This run uses the IHP SG13G2 PDK with a modified .lib file. The gates' delay, capacitance and power values were changed, so the results differ from those of the original IHP SG13G2. The other PDK files (.lef, .gds, wire RC) are unchanged.

**config.mk**
```make
export PLATFORM = ihp-sg13g2
export DESIGN_NAME = tms_io_responder
export DESIGN_NICKNAME = d
export VERILOG_FILES = /design/src/rtl/tms_io_responder.sv
export SDC_FILE = /design/constraint.sdc
export NUM_CORES = 1
export LEC_CHECK = 0
export ABC_AREA = 1
export BUFFER_PORTS_ARGS = -buffer_cell sg13g2_buf_4
export CAP_MARGIN = 20
export CORE_MARGIN = 20
export CORE_UTILIZATION = 55
export CTS_CLUSTER_SIZE = 4
export DETAILED_ROUTE_END_ITERATION = 10
export LIB_FILES = /design/modified/sg13g2_stdcell_typ_1p20V_25C.lib
export PLACE_DENSITY = 0.84
export SKIP_LAST_GASP = 1
export SLEW_MARGIN = 0
export SYNTH_ARGS = -nofsm -noshare
export SYNTH_HDL_FRONTEND = slang
export SYNTH_SLANG_ARGS = --single-unit
```
**constraint.sdc**
```tcl
create_clock -name raw_clk -period 1.9 [get_ports raw_clk]
set_input_delay 0.38 -clock raw_clk [delete_from_list [all_inputs] [get_ports raw_clk]]
set_output_delay 0.38 -clock raw_clk [all_outputs]
set_load 0.005 [all_outputs]
```
**src/rtl/tms_io_responder.sv**
```systemverilog
// tms_io_responder: board-side R/O/K responder for the TMS1000 soft core.
// Answers R-strobe scans with K lines from a key-matrix bitmap and latches the
// multiplexed O-segment pattern of each strobed R line into a per-digit latch.
// Ports:
//   raw_clk        - sole clock
//   button_reset   - synchronous active-low reset
//   pins_r         - R strobes from the core (NUM_DIGITS bits)
//   pins_o         - O segment lines from the core (8 bits)
//   key_matrix     - pressed keys, bit r*4+k joins R line r to K line k
//   pins_k         - K lines returned to the core (4 bits)
//   digit_index    - readback digit select (4 bits)
//   digit_segments - latched segments of the selected digit
//   digit_valid    - selected digit holds a live capture
//   update_pulse   - one-cycle strobe on every digit latch write
// Optional feature: define TMS_IO_AGING_EN to build per-digit age counters that
// invalidate a digit after REFRESH_TIMEOUT cycles without a refresh.
module tms_io_responder #(
    parameter int NUM_DIGITS      = 11,
    parameter int SETTLE_CYCLES   = 8,
    parameter int REFRESH_TIMEOUT = 65535
) (
    input  logic                    raw_clk,
    input  logic                    button_reset,
    input  logic [NUM_DIGITS-1:0]   pins_r,
    input  logic [7:0]              pins_o,
    input  logic [4*NUM_DIGITS-1:0] key_matrix,
    output logic [3:0]              pins_k,
    input  logic [3:0]              digit_index,
    output logic [7:0]              digit_segments,
    output logic                    digit_valid,
    output logic                    update_pulse
);
    localparam int CW = $clog2(SETTLE_CYCLES + 1);
    localparam logic [4:0] ND = 5'(NUM_DIGITS);

    typedef enum logic [1:0] {IDLE, SETTLE, LATCHED} state_t;

    state_t                r_state, w_next;
    logic [NUM_DIGITS-1:0] r_r_m, r_r_s, r_cap_r;
    logic [7:0]            r_o_m, r_o_s, r_cap_o;
    logic [3:0]            r_cap_idx, w_idx, w_k;
    logic [CW-1:0]         r_cnt;
    logic [7:0]            r_digit [NUM_DIGITS];
    logic [NUM_DIGITS-1:0] r_valid;
    logic                  w_onehot, w_same, w_load, w_write;

    always_comb begin
        w_k   = '0;
        w_idx = '0;
        for (int r = 0; r < NUM_DIGITS; r++) begin
            if (r_r_s[r]) begin
                w_k   = w_k | key_matrix[r*4 +: 4];
                w_idx = 4'(r);
            end
        end
    end

    // Zero or multi-hot R never starts a capture.
    assign w_onehot = (r_r_s != '0) && ((r_r_s & (r_r_s - 1'b1)) == '0);
    assign w_same   = (r_r_s == r_cap_r) && (r_o_s == r_cap_o);

    always_comb begin
        w_next  = r_state;
        w_load  = 1'b0;
        w_write = 1'b0;
        case (r_state)
            IDLE: begin
                w_load = w_onehot;
                w_next = w_onehot ? SETTLE : IDLE;
            end
            SETTLE: begin
                w_write = w_same && (r_cnt == CW'(SETTLE_CYCLES - 1));
                w_next  = !w_same ? IDLE : (w_write ? LATCHED : SETTLE);
            end
            LATCHED: w_next = w_same ? LATCHED : IDLE;
            default: w_next = IDLE;
        endcase
    end

    always_ff @(posedge raw_clk) begin
        if (!button_reset) begin
            r_state   <= IDLE;
            r_r_m     <= '0;
            r_r_s     <= '0;
            r_o_m     <= '0;
            r_o_s     <= '0;
            r_cap_r   <= '0;
            r_cap_o   <= '0;
            r_cap_idx <= '0;
            r_cnt     <= '0;
            pins_k    <= '0;
        end else begin
            r_state <= w_next;
            r_r_m   <= pins_r;
            r_r_s   <= r_r_m;
            r_o_m   <= pins_o;
            r_o_s   <= r_o_m;
            pins_k  <= w_k;
            if (w_load) begin
                r_cap_r   <= r_r_s;
                r_cap_o   <= r_o_s;
                r_cap_idx <= w_idx;
                r_cnt     <= '0;
            end else if (r_state == SETTLE) begin
                r_cnt <= r_cnt + 1'b1;
            end
        end
    end

`ifdef TMS_IO_AGING_EN
    localparam int AW = $clog2(REFRESH_TIMEOUT + 1);
    logic [AW-1:0] r_age [NUM_DIGITS];
`endif

    always_ff @(posedge raw_clk) begin
        if (!button_reset) begin
            r_digit      <= '{default: '0};
            r_valid      <= '0;
            update_pulse <= 1'b0;
`ifdef TMS_IO_AGING_EN
            r_age        <= '{default: '0};
`endif
        end else begin
            update_pulse <= w_write;
`ifdef TMS_IO_AGING_EN
            // valid drops on the same edge the age saturates at the timeout
            for (int d = 0; d < NUM_DIGITS; d++) begin
                if (r_valid[d] && r_age[d] != AW'(REFRESH_TIMEOUT)) begin
                    r_age[d] <= r_age[d] + 1'b1;
                    if (r_age[d] == AW'(REFRESH_TIMEOUT - 1))
                        r_valid[d] <= 1'b0;
                end
            end
`endif
            // placed after the aging loop so a write beats a same-cycle expiry
            if (w_write) begin
                r_digit[r_cap_idx] <= r_cap_o;
                r_valid[r_cap_idx] <= 1'b1;
`ifdef TMS_IO_AGING_EN
                r_age[r_cap_idx]   <= '0;
`endif
            end
        end
    end

    always_ff @(posedge raw_clk) begin
        if (!button_reset) begin
            digit_segments <= '0;
            digit_valid    <= 1'b0;
        end else begin
            digit_segments <= ({1'b0, digit_index} < ND) ? r_digit[digit_index] : '0;
            digit_valid    <= ({1'b0, digit_index} < ND) ? r_valid[digit_index] : 1'b0;
        end
    end
endmodule

```
**ihp-sg13g2_excerpts/config.mk**
```make
# Excerpt of ihp-sg13g2/config.mk
# The design's config.mk overrides what is set with ?=.
export DONT_USE_CELLS += \
sg13g2_lgcp_1 \
sg13g2_sighold \
sg13g2_slgcp_1 \
sg13g2_dfrbp_2
export CORE_MARGIN ?= 17.5
export PLACE_DENSITY ?= 0.65
export MIN_ROUTING_LAYER    ?= Metal2
export MAX_ROUTING_LAYER    ?= Metal5
```
**ihp-sg13g2_excerpts/tech.lef**
```lef
# Excerpt of ihp-sg13g2/lef/sg13g2_tech.lef
LAYER Metal2
  TYPE ROUTING ;
  DIRECTION VERTICAL ;
  PITCH 0.48 ;
  WIDTH 0.20 ;
END Metal2
LAYER Metal3
  TYPE ROUTING ;
  DIRECTION HORIZONTAL ;
  PITCH 0.42 ;
  WIDTH 0.20 ;
END Metal3
LAYER Metal4
  TYPE ROUTING ;
  DIRECTION VERTICAL ;
  PITCH 0.48 ;
  WIDTH 0.20 ;
END Metal4
LAYER Metal5
  TYPE ROUTING ;
  DIRECTION HORIZONTAL ;
  PITCH 0.42 ;
  WIDTH 0.20 ;
END Metal5
# Excerpt of ihp-sg13g2/lef/sg13g2_stdcell.lef
SITE CoreSite
  CLASS CORE ;
  SIZE 0.48 BY 3.78 ;
END CoreSite
```
**ihp-sg13g2_excerpts/setRC.tcl**
```tcl
# Excerpt of ihp-sg13g2/setRC.tcl
# Resistance in kohm and capacitance in pF, per um of wire. Final timing uses extracted values instead.
set_layer_rc -layer Metal2 -resistance 2.53519E-03 -capacitance 1.69121E-04
set_layer_rc -layer Metal3 -resistance 1.54329E-03 -capacitance 1.82832E-04
set_layer_rc -layer Metal4 -resistance 6.31424E-04 -capacitance 1.66454E-04
set_layer_rc -layer Metal5 -resistance 6.84051E-04 -capacitance 8.57431E-05
set_wire_rc -signal -resistance 2.07259E-03 -capacitance 1.73072E-04
set_wire_rc -clock -resistance 2.48603E-03 -capacitance 1.44812E-04
```
**ihp-sg13g2_excerpts/modified/cells.lib**
```liberty
/* Modified .lib (not the original IHP SG13G2 values) */
/* Excerpt of the modified library that the flow read. Cells: for some kinds of gate, the type with
   the most total area after synthesis of run 1. It also covers part of the worst setup path after
   layout of run 1. Some of that path's arcs have their delay table, with only the index points near
   the path's slews and loads. Further tables are examples, with their first few index points only.
   Other cells, attributes and tables are omitted. */
/* /design/modified/sg13g2_stdcell_typ_1p20V_25C.lib (modified) */
library (sg13g2_stdcell_typ_1p20V_25C) {
  delay_model : table_lookup;
  capacitive_load_unit (1,pf);
  leakage_power_unit : "1pW";
  time_unit : "1ns";
  voltage_unit : "1V";
  nom_voltage : 1.2;
  power_lut_template (POWER_7x7ds1) {
    variable_1 : input_transition_time;
    variable_2 : total_output_net_capacitance;
  }
  lu_table_template (TIMING_DELAY_7x7ds1) {
    variable_1 : input_net_transition;
    variable_2 : total_output_net_capacitance;
  }
  power_lut_template (passive_POWER_7x1ds1) {
    variable_1 : input_transition_time;
  }
  cell (sg13g2_a221oi_1) {
    area : 14.5152;
    cell_leakage_power : 165.749;
    pin (Y) {
      direction : "output";
      function : "!((A1*A2)+(B1*B2)+C1)";
      max_capacitance : 0.3;
      timing () {
        related_pin : "A1";
        timing_sense : negative_unate;
        timing_type : combinational;
        cell_rise (TIMING_DELAY_7x7ds1) {
          index_1 ("0.0186, 0.0966, 0.174");
          index_2 ("0.001, 0.0234, 0.039");
          values ( \
            "0.156981, 0.451804, 0.654034", \
            "0.198651, 0.496566, 0.699298", \
            "0.227572, 0.530307, 0.73347" \
          );
        }
      }
    }
    pin (A1) {
      direction : "input";
      capacitance : 0.00228424;
    }
    pin (A2) {
      direction : "input";
      capacitance : 0.0023119;
    }
    pin (B1) {
      direction : "input";
      capacitance : 0.00225189;
    }
    pin (B2) {
      direction : "input";
      capacitance : 0.00232585;
    }
    pin (C1) {
      direction : "input";
      capacitance : 0.00219904;
    }
  }
  cell (sg13g2_buf_1) {
    area : 7.2576;
    pin (X) {
      direction : "output";
      function : "A";
      max_capacitance : 0.3;
      timing () {
        related_pin : "A";
        timing_sense : positive_unate;
        timing_type : combinational;
        cell_rise (TIMING_DELAY_7x7ds1) {
          index_1 ("0.174, 0.3294, 0.6408");
          index_2 ("0.001, 0.0234, 0.039");
          values ( \
            "0.0819925, 0.134915, 0.169331", \
            "0.104997, 0.160136, 0.194487", \
            "0.135924, 0.196716, 0.230772" \
          );
        }
      }
    }
    pin (A) {
      direction : "input";
      capacitance : 0.00169754;
    }
  }
  cell (sg13g2_buf_8) {
    area : 23.5872;
    cell_leakage_power : 734.251;
    pin (X) {
      direction : "output";
      function : "A";
      max_capacitance : 2.4;
    }
    pin (A) {
      direction : "input";
      capacitance : 0.00642433;
    }
  }
  cell (sg13g2_dfrbpq_1) {
    area : 48.9888;
    cell_leakage_power : 454.359;
    pin (Q) {
      direction : "output";
      function : "IQ";
      max_capacitance : 0.3;
      timing () {
        related_pin : "CLK";
        timing_sense : non_unate;
        timing_type : rising_edge;
        cell_rise (TIMING_DELAY_7x7ds1) {
          index_1 ("0.0186, 0.0966, 0.174");
          index_2 ("0.0234, 0.039, 0.0648, 0.108");
          values ( \
            "0.281376, 0.336387, 0.427662, 0.579481", \
            "0.329822, 0.38498, 0.4758, 0.627719", \
            "0.362268, 0.417412, 0.508218, 0.66009" \
          );
        }
      }
    }
    pin (CLK) {
      direction : "input";
      capacitance : 0.00204956;
      internal_power () {
        rise_power (passive_POWER_7x1ds1) {
          index_1 ("0.0186, 0.0966");
          values ( \
            "0.0135876, 0.0131124" \
          );
        }
      }
    }
    pin (D) {
      direction : "input";
      capacitance : 0.00105052;
    }
    pin (RESET_B) {
      direction : "input";
      capacitance : 0.00376413;
    }
    ff (IQ,IQN) {
      clear : "RESET_B'";
      clocked_on : "CLK";
      next_state : "D";
    }
  }
  cell (sg13g2_inv_1) {
    area : 5.4432;
    cell_leakage_power : 35.9118;
    pin (Y) {
      direction : "output";
      function : "!(A)";
      max_capacitance : 0.3;
      timing () {
        related_pin : "A";
        timing_sense : negative_unate;
        timing_type : combinational;
        cell_rise (TIMING_DELAY_7x7ds1) {
          index_1 ("0.0186, 0.0966");
          index_2 ("0.001, 0.0234, 0.039");
          values ( \
            "0.0168631, 0.0696155, 0.105072", \
            "0.0326634, 0.104451, 0.14132" \
          );
        }
      }
      internal_power () {
        related_pin : "A";
        rise_power (POWER_7x7ds1) {
          index_1 ("0.0186, 0.0966");
          index_2 ("0.001, 0.0234");
          values ( \
            "0.0027027, 0.0034755", \
            "0.0027019, 0.00304531" \
          );
        }
      }
    }
    pin (A) {
      direction : "input";
      capacitance : 0.0029248;
    }
  }
  cell (sg13g2_nand3_1) {
    area : 9.072;
    cell_leakage_power : 70.6197;
    pin (Y) {
      direction : "output";
      function : "!(A*B*C)";
      max_capacitance : 0.3;
      timing () {
        related_pin : "B";
        timing_sense : negative_unate;
        timing_type : combinational;
        cell_fall (TIMING_DELAY_7x7ds1) {
          index_1 ("0.0186, 0.0966, 0.174");
          index_2 ("0.001, 0.0234");
          values ( \
            "0.0442513, 0.156574", \
            "0.0658197, 0.185144", \
            "0.0800426, 0.211327" \
          );
        }
      }
      internal_power () {
        related_pin : "C";
        rise_power (POWER_7x7ds1) {
          index_1 ("0.0186, 0.0966, 0.174");
          index_2 ("0.001, 0.0234");
          values ( \
            "0.00244479, 0.00245718", \
            "0.00222409, 0.00234627", \
            "0.00228634, 0.00228764" \
          );
        }
      }
    }
    pin (A) {
      direction : "input";
      capacitance : 0.00296616;
    }
    pin (B) {
      direction : "input";
      capacitance : 0.00309977;
    }
    pin (C) {
      direction : "input";
      capacitance : 0.00306855;
    }
  }
  cell (sg13g2_nor2_2) {
    area : 10.8864;
    cell_leakage_power : 121.079;
    pin (Y) {
      direction : "output";
      function : "!(A+B)";
      max_capacitance : 0.3;
      timing () {
        related_pin : "B";
        timing_sense : negative_unate;
        timing_type : combinational;
        cell_rise (TIMING_DELAY_7x7ds1) {
          index_1 ("0.0186, 0.0966, 0.174");
          index_2 ("0.001, 0.0234, 0.039");
          values ( \
            "0.039758, 0.127126, 0.185568", \
            "0.0660287, 0.17055, 0.230304", \
            "0.0795469, 0.206865, 0.271904" \
          );
        }
      }
    }
    pin (A) {
      direction : "input";
      capacitance : 0.00446856;
    }
    pin (B) {
      direction : "input";
      capacitance : 0.00431533;
    }
  }
  cell (sg13g2_o21ai_1) {
    area : 9.072;
    cell_leakage_power : 136.771;
    pin (Y) {
      direction : "output";
      function : "!((A1+A2)*B1)";
      max_capacitance : 0.3;
      timing () {
        related_pin : "A1";
        timing_sense : negative_unate;
        timing_type : combinational;
        cell_rise (TIMING_DELAY_7x7ds1) {
          index_1 ("0.0186, 0.0966, 0.174");
          index_2 ("0.001, 0.0234");
          values ( \
            "0.100262, 0.33544", \
            "0.143022, 0.384048", \
            "0.170826, 0.425647" \
          );
        }
      }
    }
    pin (A1) {
      direction : "input";
      capacitance : 0.00276467;
    }
    pin (A2) {
      direction : "input";
      capacitance : 0.00273929;
    }
    pin (B1) {
      direction : "input";
      capacitance : 0.0026319;
    }
  }
  cell (sg13g2_or2_1) {
    area : 9.072;
    cell_leakage_power : 91.916;
    pin (X) {
      direction : "output";
      function : "(A+B)";
      max_capacitance : 0.3;
      timing () {
        related_pin : "A";
        timing_sense : positive_unate;
        timing_type : combinational;
        cell_rise (TIMING_DELAY_7x7ds1) {
          index_1 ("0.0186, 0.0966");
          index_2 ("0.001, 0.0234, 0.039");
          values ( \
            "0.0682037, 0.148033, 0.200587", \
            "0.113172, 0.193634, 0.246252" \
          );
        }
      }
    }
    pin (A) {
      direction : "input";
      capacitance : 0.00175281;
    }
    pin (B) {
      direction : "input";
      capacitance : 0.00163096;
    }
  }
  cell (sg13g2_tiehi) {
    area : 7.2576;
    cell_leakage_power : 58.6468;
    pin (L_HI) {
      direction : "output";
      function : "1";
    }
  }
  cell (sg13g2_xnor2_1) {
    area : 14.5152;
    cell_leakage_power : 124.651;
    pin (Y) {
      direction : "output";
      function : "!(A^B)";
      max_capacitance : 0.3;
      timing () {
        related_pin : "A";
        timing_sense : non_unate;
        timing_type : combinational;
        cell_rise (TIMING_DELAY_7x7ds1) {
          index_1 ("0.0186, 0.0966");
          index_2 ("0.001, 0.0234, 0.039");
          values ( \
            "0.0576599, 0.1976, 0.292928", \
            "0.0868541, 0.231698, 0.327412" \
          );
        }
      }
    }
    pin (A) {
      direction : "input";
      capacitance : 0.00567801;
    }
    pin (B) {
      direction : "input";
      capacitance : 0.00513919;
    }
  }
}
```
(results with the modified .lib)
* Word level (Yosys, flattened, before mapping)
Index checks and enable logic that the tools add are counted.
Word-level totals: word-level logic and storage cells 102, output and inout port bits 14, flip-flop bits (word level) 180, input bits 69
Cells by class: bitwise operators 15, reductions and logical operators 10, $lt $le $gt $ge 7, muxes and demuxes 38, eq/ne operators 5, add/sub/neg operators 2
Operators by type and width (count):
- bitwise mux 88 bit | 1
- 2-to-1 mux 4 bit | 20
- bitwise OR 4 bit | 10
- binary-select mux 8 bit (select 4 bit) | 1
- demux 8 bit (select 4 bit) | 1
- 2-to-1 mux 8 bit | 3
- AND 11 bit | 1
- == test 11 bit | 1
- zero test 11 bit | 1
- bitwise OR 11 bit | 1
- nonzero test 11 bit | 1
- subtractor 11 x 1 -> 11 bit (second input constant) | 1
- >= comparator 5 bit (second input constant) | 2
- less-than comparator 4 x 5 -> 1 bit (second input constant) | 2
- inverter 4 -> 5 bit | 2
- == test 8 bit | 1
- 2-to-1 mux 1 bit | 6
- 2-to-1 mux 2 bit | 3
- one-hot mux 2 bit (3 select lines) | 1
- logical AND 1 bit | 5
- less-than comparator 5 x 1 -> 1 bit (second input constant) | 1
- adder 4 x 1 -> 4 bit (second input constant) | 1
- binary-select mux 1 bit (select 4 bit) | 1
- demux 1 bit (select 4 bit) | 1
- other kinds (9) | 9

* Longest topological paths before layout
Gate-level depths: netlist of run 1.
depth in word-level cells 21, depth in mapped cells 14, depth with buffers taken out 12

* Least setup slack after synthesis of run 1
No wires, ideal clock.
kind flip-flop to flip-flop, from register r_r_s[1], to register r_digit[76] (netlist bit), clock period less this slack 1.163 ns, data required time 1.755 ns, buffers on the path 3, stages on the path, launching flop included 13, setup slack 0.737 ns, arrival time 1.018 ns, cells stage by stage dfrbpq_1 > buf_16 > xnor2_1 > nand2_1 > nor2_1 > nand2_2 > nor2_2 > buf_8 > nand4_1 > buf_4 > nand2_2 > nand3_1 > inv_1
On the way: word-level cells in the longest chain between the ends 4
Ends and longest elaborated chain:
- start: declaration | RTL line 39 | logic [NUM_DIGITS-1:0] r_r_m, r_r_s, r_cap_r;
- start signal: assignment | RTL line 95 | r_r_s <= r_r_m;
- == test 11 bit | RTL line 60 | assign w_same = (r_r_s == r_cap_r) && (r_o_s == r_cap_o);
- logical AND 1 bit | RTL line 60
- logical AND 1 bit | RTL line 72 | w_write = w_same && (r_cnt == CW'(SETTLE_CYCLES - 1));
- 2-to-1 mux 1 bit | RTL line 66 | case (r_state)
- end signal: indexed assignment | RTL line 137 | r_digit[r_cap_idx] <= r_cap_o;
- end: declaration | RTL line 43 | logic [7:0] r_digit [NUM_DIGITS];
No other way between the ends. A chain may end at the register's enable or synchronous reset.

* Final worst setup path of run 1
from register r_r_s[8], to register r_digit[35] (netlist bit)
The elaborated chain is that of the path after synthesis.

* The excerpt's cells in the synthesized netlist of run 1
Cells by type:
- dfrbpq_1 | count 180, total area 8818.0 µm²
- nand3_1 | count 249, total area 2258.9 µm²
- inv_1 | count 327, total area 1779.9 µm²
- buf_8 | count 16, total area 377.4 µm²
- o21ai_1 | count 32, total area 290.3 µm²
- buf_1 | count 22, total area 159.7 µm²
- xnor2_1 | count 10, total area 145.2 µm²
- a221oi_1 | count 8, total area 116.1 µm²
- nor2_2 | count 9, total area 98.0 µm²
- or2_1 | count 1, total area 9.1 µm²
- tiehi | count 1, total area 7.3 µm²
- other types (16) | count 518, total area 4790.0 µm²
- total | count 1373, total area 18849.8 µm²

* Cell delays on the worst setup path of the routed design of run 1
Loads are pin plus wire capacitance. Wire resistance can move a delay away from a plain table lookup.
Start of the path: kind flip-flop to flip-flop, launch clock arrival 0.2528 ns
Arc by arc:
- dfrbpq_1 | pins CLK -> Q, transitions rise -> rise, input wire delay 0.0000 ns, slew at the input 0.0190 ns, output load 0.0490 pF, cell delay 0.3716 ns
- nand2_1 | pins A -> Y, transitions rise -> fall, input wire delay 0.0006 ns, slew at the input 0.2579 ns, output load 0.0066 pF, cell delay 0.0951 ns
- nand2_2 | pins B -> Y, transitions fall -> rise, input wire delay 0.0001 ns, slew at the input 0.0711 ns, output load 0.0068 pF, cell delay 0.0422 ns
- nand2_2 | pins B -> Y, transitions rise -> fall, input wire delay 0.0000 ns, slew at the input 0.0304 ns, output load 0.0054 pF, cell delay 0.0390 ns
- nor2_2 | pins B -> Y, transitions fall -> rise, input wire delay 0.0000 ns, slew at the input 0.0260 ns, output load 0.0063 pF, cell delay 0.0633 ns
- nand3_1 | pins B -> Y, transitions rise -> fall, input wire delay 0.0001 ns, slew at the input 0.0561 ns, output load 0.0110 pF, cell delay 0.1063 ns
- nor2_2 | pins B -> Y, transitions fall -> rise, input wire delay 0.0002 ns, slew at the input 0.0940 ns, output load 0.0286 pF, cell delay 0.1888 ns
- buf_1 | pins A -> X, transitions rise -> rise, input wire delay 0.0004 ns, slew at the input 0.1746 ns, output load 0.0365 pF, cell delay 0.1634 ns
- nand4_1 | pins A -> Y, transitions rise -> fall, input wire delay 0.0010 ns, slew at the input 0.1222 ns, output load 0.0104 pF, cell delay 0.1406 ns
- buf_1 | pins A -> X, transitions fall -> fall, input wire delay 0.0001 ns, slew at the input 0.1280 ns, output load 0.0651 pF, cell delay 0.1912 ns
- nand2_2 | pins A -> Y, transitions fall -> rise, input wire delay 0.0025 ns, slew at the input 0.1622 ns, output load 0.0063 pF, cell delay 0.0494 ns
- nand3_1 | pins B -> Y, transitions rise -> fall, input wire delay 0.0001 ns, slew at the input 0.0398 ns, output load 0.0035 pF, cell delay 0.0630 ns
- inv_1 | pins A -> Y, transitions fall -> rise, input wire delay 0.0000 ns, slew at the input 0.0500 ns, output load 0.0037 pF, cell delay 0.0306 ns
End of the path: arrival time 1.8023 ns, data required time 2.0084 ns, setup slack 0.2061 ns

(results with the modified .lib)
==> summary.txt, run 1 <==
Floorplanning
  – Site Rows: 48
  – Tapcell Cnt: 0
  – Core area: approximately 34,000 sq um
  – Die ar.: around 50,000 sq um
  – Die height: 225 microns
  – Die width: 225 microns
  – Initial Util: 56.2%
  – # IOs: just over 80

Detailed routing
  – Via Count: a little over 9k
  – DRC Markers: 0
  – Number of DRC markers in iteration 0: ~650
  – Metal2 WL: between 15,000 and 20,000 microns
  – Drt wl/cell: ~21 microns
  – DRT Pass-1 Iters: 5
  – WL Metal4: between 2000 and 3000 microns
  – Final wirelength: between 30,000 and 40,000 microns
  – Vias per cell: roughly 5.3
  – Number of routed nets with antenna violations: 0
  – Metal3 layer wire length in the routed design: ~15,000 microns

Timing
  – Max-slew violation count: 0
  – Max Fclk: roughly 0.6 GHz
  – Period utilisation layout: between 80% and 90%
  – Setup TNS: 0 ns
  – Tmin final: between 1.5 and 2 ns
  – Worst hold-check slack: 0.255 ns
  – Slew headroom: about 87%
  – Pins over their fanout limit: 1
  – Unrepaired setup endpoints after global routing: no
  – Fin. Hold Viols: 0
  – Clock Skew: 0.00415 ns
  – Count of final setup violators: 0
  – Slew @ Worst Pin: 0.315 ns

Synth
  – Mapped Cells: approximately 1.4k
  – Register area share after synthesis: between 40% and 50%
  – Synth Flop Type: dfrbpq_1
  – Synth area leader: dfrbpq_1
  – #FFs+latches synth: 180
  – Distinct cells, synth: 27
  – Area contributors post-synth: dfrbpq_1, nand3_1, nand2_1, inv_1, nand2_2
  – Synth warnings: 1
  – Average instance area after synthesis: 13.7 sq um
  – Synth cell count leaders: inv_1, nand2_1, nand3_1, dfrbpq_1, nand2_2
  – Share of the synthesized area in the top cell type: 46.8%
  – Synthesized cell area: between 15,000 and 20,000 sq um
  – Count leader, synth: inv_1

Setup path
  – Crit end category: flip-flop
  – Crit Path Category: flip-flop to flip-flop
  – RR Endpoint: r_digit[35]$_SDFFE_PN0P_
  – Nature of the critical path startpoint: flip-flop
  – Crit path required time: approximately 2 ns
  – CP Max Fanout: 8
  – R2R Setup Slk: around 0.21 ns
  – Reg2reg path depth: 12
  – Critical Path AT: ~1.8 ns
  – R2r startpoint: r_r_s[8]$_SDFF_PN0_
  – Worst setup endpoint: r_digit[35]$_SDFFE_PN0P_
  – CP Launch Point: r_r_s[8]$_SDFF_PN0_

Global route
  – First-pass GRT wire length: 58,400 microns
  – Grt ovf: 0
  – Pin count of the biggest net entering global routing: 17
  – GRT Util Overall: ~9.8%
  – Vias in the first global route: slightly below 9k
  – Initial antenna violation count: 0

Clock tree
  – Bufs on Longest Clock Path: 3
  – CTS tree: built
  – Clock transition at path regs: 0.02 ns
  – Count of cells resized by post-cts repair: 0
  – Post-CTS Setup Bufs: 0
  – TritonCTS buffer count: just under 50
  – Clock sink count: 180
  – H-tree level count: 5
  – CTS root buffer: buf_8
  – Clk Latency, worst-skew pair: 0.26 ns
  – Hold-fix buffers at CTS: 0

Power and ir drop
  – Logic gate share of total power: 7.7%
  – Seq pwr share: between 50 and 60%
  – PwrDens: roughly 560 nW/um^2
  – Net switching share of the total power: ~13%
  – Leakage: approximately 800 nW
  – Max IR drop VDD: 11.6 mV
  – Switching power total: 1.59 mW
  – Internal power: approximately 11 mW
  – Clock share of power: 40.0%

Status
  – Status: finished with violations
  – Failing checks: max-fanout violations

Placed design
  – Placed cell area: 20,900 sq um
  – GPL Wtd Cong: about 0.50
  – I/O Buffers: slightly above 80
  – DP HPWL: about 28,000 microns

Cells and area
  – Share of cells above drive strength 1: 15.1%
  – Post-layout nets: 1,793
  – Area Overhead vs Synth: 19.6%
  – Post-route cell area: 22,500 sq um
  – ANT cells: 0

Worst hold path
  – Hold path cells: 3
  – Hold Crit Class: input pin to flip-flop

Run
  – Max Cap Violations: 0
[metrics by stage]
step                power [mW]  utilization (%)  std cells  worst slack [ns]
finish                    12.6             67.2       1734             0.206
CTS                       12.6             67.2       1734             0.227
floorplan                 7.30                -       1552             0.737
global route              12.9             67.2       1734            0.0840
global placement          7.54             62.4       1673             0.286
detailed placement        7.56             62.4       1673             0.240
[how the worst min path moves through the flow]
stage / startpoint / to / slack (ns)
3_3_place_gp: r_o_m[6]$_SDFF_PN0_ / r_o_s[6]$_SDFF_PN0_ / 0.28
4_1_cts: pins_o[7] / r_o_m[7]$_SDFF_PN0_ / 0.23
2_1_floorplan: r_o_m[0]$_SDFF_PN0_ / r_o_s[0]$_SDFF_PN0_ / 0.28
6_report: pins_r[9] / r_r_m[9]$_SDFF_PN0_ / 0.26
3_5_place_dp: r_o_m[4]$_SDFF_PN0_ / r_o_s[4]$_SDFF_PN0_ / 0.29
5_1_grt: pins_r[1] / r_r_m[1]$_SDFF_PN0_ / 0.23
[state kept, by name, indices dropped and copies added (netlist names)]
register	count
digit_valid	1
r_digit	88
r_cap_r	11
digit_segments	8
r_cap_idx	4
update_pulse	1
r_r_m	11
r_cnt	4
r_cap_o	8
r_state	2
r_o_s	8
r_valid	11
r_o_m	8
pins_k	4
r_r_s	11
[power by group through the flow]
stage                     Combinational (mW)  Clock [mW]  Sequential (mW)
after CTS                              0.956        5.05             6.58
final                                  0.966        5.02             6.58
after floorplan                        0.701           0             6.60
after global routing                    1.07        5.23             6.59
after detailed placement               0.945           0             6.62
after global placement                 0.925           0             6.62
[final cells by class]
| cell class | count | area (sq um) |
|---|---|---|
| timing repair buffer | 207 | 2100 |
| tie | 180 | 1310 |
| multi-input combinational | 756 | 6670 |
| fill | 1650 | 11000 |
| clock buffer | 61 | 1610 |
| sequential | 180 | 8820 |
| inverter | 350 | 2030 |
[cells in the final DEF, fill, tap and decap left out, drive strengths merged]
| cell type | netlist | layout |
|---|---|---|
| a221oi | 8 | 8 |
| nand2 | 382 | 382 |
| xnor2 | 10 | 10 |
| nand3b | 2 | 2 |
| nor2b | 1 | 1 |
| nand2b | 20 | 20 |
| tiehi | 1 | 180 |
| dfrbpq | 180 | 180 |
| nor2 | 12 | 12 |
| nor4 | 1 | 1 |
| nand3 | 249 | 249 |
| nand4 | 36 | 36 |
| or2 | 1 | 1 |
| inv | 350 | 350 |
| a21o | 2 | 2 |
| o21ai | 32 | 32 |
| buf | 85 | 268 |
[routing by layer]
layer | vias up | share of wire, % | GRT usage [%]
Metal4 | 14 | 6.9 | 0.535
Metal2 | 3884 | 53 | 25.9
Metal3 | 402 | 40 | 14.0
Metal5 | - | 0.26 | 0
Metal1 | 4809 | - | -
[worst max-delay path, cell delays in order (launching register included)]
cell,delay [ns]
dfrbpq_1,0.37
nand2_1,0.10
nand2_2,0.04
nand2_2,0.04
nor2_2,0.06
nand3_1,0.11
nor2_2,0.19
buf_1,0.16
nand4_1,0.14
buf_1,0.19
nand2_2,0.05
nand3_1,0.06
inv_1,0.03
[cell families (layout without fill, tap and decap cells)]
logic type / Yosys count / after routing / synth area share (%)
compound gates: 42 / 42 / 2.29
xor+xnor: 10 / 10 / 0.770
buf+inv: 436 / 618 / 17.8
flops: 180 / 180 / 46.8
other cells: 1 / 180 / 0.0385
simple gates: 704 / 704 / 32.3
Power figures use the tool's default switching activity.
==> run 2, diff against run 1 <==
==> constraint.sdc (replaced) <==
create_clock -name raw_clk -period 2.1 [get_ports raw_clk]
set_input_delay 0.42 -clock raw_clk [delete_from_list [all_inputs] [get_ports raw_clk]]
set_output_delay 0.42 -clock raw_clk [all_outputs]
set_load 0.005 [all_outputs]
(results with the modified .lib)
==> summary.txt, run 2 (synthesis gave the netlist of run 1 again) <==
Floorplanning
  – Core area: 33,500 sq um (unchanged)
  – Site Rows: 48 (unchanged)
  – Die height: 225 microns (unchanged)
  – Tapcell Cnt: 0 (unchanged)
  – Die ar.: 50,700 sq um (unchanged)
  – Initial Util: 56.2% (unchanged)
  – # IOs: 83 (unchanged)
  – Die width: 225 microns (unchanged)

Detailed routing
  – Metal2 WL: 19,800 microns (was 19,500 microns)
  – Highest Signal Layer: Metal5 (unchanged)
  – Number of DRC markers in iteration 0: 545 (was 646)
  – Final wirelength: 36,400 microns (was 36,700 microns)
  – Number of routed nets with antenna violations: 0 (unchanged)
  – Via Count: 8,903 (was 9,109)
  – Metal3 layer wire length in the routed design: 14,600 microns (about the same)
  – DRT Pass-1 Iters: 4 (was 5)
  – WL Metal4: 1960 microns (was 2540 microns)
  – Drt wl/cell: 21.1 microns (was 21.2 microns)
  – Vias per cell: 5.16 (was 5.25)
  – DRC Markers: 0 (unchanged)

Timing
  – Setup TNS: 0 ns (unchanged)
  – Tmin final: 1.71 ns (was 1.69 ns)
  – Count of final setup violators: 0 (unchanged)
  – Unrepaired setup endpoints after global routing: no (unchanged)
  – Setup ws final: 0.395 ns (was 0.206 ns)
  – Max-slew violation count: 0 (unchanged)
  – Pins over their fanout limit: 1 (unchanged)
  – Worst hold-check slack: 0.290 ns (was 0.255 ns)
  – Slew @ Worst Pin: 0.293 ns (was 0.315 ns)
  – Fin. Hold Viols: 0 (unchanged)
  – Max Fclk: 0.586 GHz (was 0.590 GHz)
  – Clock Skew: 0.00570 ns (was 0.00415 ns)
  – Slew headroom: 88.3% (was 87.5%)
  – Period utilisation layout: 81.2% (was 89.2%)

Global route
  – Initial antenna violation count: 0 (unchanged)
  – Grt ovf: 0 (unchanged)
  – Vias in the first global route: 8,879 (was 8,934)
  – First-pass GRT wire length: 57,900 microns (was 58,400 microns)
  – GRT Util Overall: 9.66% (was 9.76%)
  – Pin count of the biggest net entering global routing: 17 (unchanged)

Clock tree
  – Post-CTS Setup Bufs: 0 (unchanged)
  – Clock transition at path regs: 0.02 ns (about the same)
  – H-tree level count: 5 (unchanged)
  – TritonCTS buffer count: 49 (unchanged)
  – Count of cells resized by post-cts repair: 0 (unchanged)
  – Clock sink count: 180 (unchanged)
  – Bufs on Longest Clock Path: 3 (unchanged)
  – Clk Latency, worst-skew pair: 0.25 ns (was 0.26 ns)
  – CTS root buffer: buf_8 (unchanged)
  – CTS tree: built (unchanged)
  – Hold-fix buffers at CTS: 0 (unchanged)

Placed design
  – I/O Buffers: 82 (unchanged)
  – DP Worst Slack: 0.437 ns (was 0.240 ns)
  – GPL Wtd Cong: 0.505 (was 0.500)
  – DP HPWL: 28,100 microns (about the same)

Power and ir drop
  – PwrDens: 507 nW/um^2 (was 558 nW/um^2)
  – Internal power: 9.93 mW (was 11.0 mW)
  – Net switching share of the total power: 12.8% (was 12.7%)
  – Seq pwr share: 52.3% (was 52.4%)
  – Switching power total: 1.46 mW (was 1.59 mW)
  – Clock share of power: 40.1% (was 40.0%)
  – Max IR drop VDD: 9.80 mV (was 11.6 mV)
  – Logic gate share of total power: 7.6% (was 7.7%)
  – Leakage: 803 nW (was 804 nW)

Status
  – Status: finished with violations (unchanged)
  – Failing checks: max-fanout violations (unchanged)

Setup path
  – Crit path max-delay family: simple AND/OR/NAND/NOR gates (unchanged)
  – Max incr delay on CP: 0.32 ns (was 0.37 ns)
  – Crit Path Category: flip-flop to flip-flop (unchanged)
  – Crit-path cells: buf_1 > inv_8 > nand2_2 > nand2_1 > nand3_1 > inv_1 > nand3_1 > nor2_2 > buf_1 > nand4_1 > buf_1 > nand2_2 > nand3_1 > inv_1 (was nand2_1 > nand2_2 > nand2_2 > nor2_2 > nand3_1 > nor2_2 > buf_1 > nand4_1 > buf_1 > nand2_2 > nand3_1 > inv_1)
  – Buf+Inv Stages, Crit Path: 6 (was 3)
  – Nature of the critical path startpoint: flip-flop (unchanged)
  – Crit end category: flip-flop (unchanged)
  – Critical-path top delay cell: dfrbpq_1 (unchanged)
  – Crit path required time: 2.20 ns (was 2.01 ns)
  – CP Max Fanout: 8 (unchanged)
  – Critical Path AT: 1.81 ns (was 1.80 ns)

Cells and area
  – Share of cells above drive strength 1: 15.0% (was 15.1%)
  – Final core utilization: 67.0% (was 67.2%)
  – Area Overhead vs Synth: 19.2% (was 19.6%)
  – Leading cell type in the layout, fill and taps excluded: inv_1 (unchanged)
  – Largest Register: r_digit (unchanged)
  – Most frequent cells in the layout: inv_1, nand2_1, nand3_1 (unchanged)
  – Post-layout nets: 1,784 (was 1,793)
  – ANT cells: 0 (unchanged)
  – Max reg flops: 88 (unchanged)

Run
  – Max Cap Violations: 0 (unchanged)

Worst hold path
  – Hold Crit Class: flip-flop to flip-flop (was input pin to flip-flop)
[run 2: path summary, 6_finish.rpt]
kind         slack [ns]                  endpoint  cells past startpoint           startpoint
max reg2reg        0.39  r_digit[41]$_SDFFE_PN0P_                     14  r_r_s[5]$_SDFF_PN0_
min                0.29       r_o_s[5]$_SDFF_PN0_                      2  r_o_m[5]$_SDFF_PN0_
min reg2reg        0.29       r_o_s[5]$_SDFF_PN0_                      2  r_o_m[5]$_SDFF_PN0_
max                0.39  r_digit[41]$_SDFFE_PN0P_                     14  r_r_s[5]$_SDFF_PN0_
[run 2: metrics by stage]
stage                     instances  instance area [sq um]  power, mW
final                          1725                  22500       11.4
after global routing           1725                  22500       11.6
after CTS                      1725                  22500       11.4
after detailed placement       1664                  20900       6.84
after global placement         1664                  20900       6.82
after floorplan                1552                  20100       6.61
[run 2: routing by layer]
metal / up-vias / global-route usage [%]
Metal2: 3785 / 25.8
Metal4: 6 / 0.216
Metal3: 315 / 14.0
Metal1: 4797 / -
Metal5: - / 0
[run 2: worst register-to-register path, stage by stage, from the launching register on]
cell and delay [ns]:
dfrbpq_1 0.32, buf_1 0.13, inv_8 0.03, nand2_2 0.03
nand2_1 0.03, nand3_1 0.07, inv_1 0.04, nand3_1 0.10
nor2_2 0.16, buf_1 0.14, nand4_1 0.15, buf_1 0.19
nand2_2 0.05, nand3_1 0.09, inv_1 0.04
[run 2: cell type report]
type / instances / area [sq um]
Clock buffer: 61 / 1610
Fill cell: 1671 / 11100
Inverter: 350 / 2030
Multi-Input combinational cell: 756 / 6670
Sequential cell: 180 / 8820
Tie cell: 180 / 1310
Timing Repair Buffer: 198 / 2030
[run 2: power by group through the flow]
stage | Combinational (mW) | Sequential [mW] | Clock, mW
after floorplan | 0.635 | 5.97 | 0
after global placement | 0.830 | 5.99 | 0
after detailed placement | 0.847 | 5.99 | 0
after CTS | 0.857 | 5.95 | 4.59
after global routing | 0.956 | 5.96 | 4.73
final | 0.870 | 5.95 | 4.56
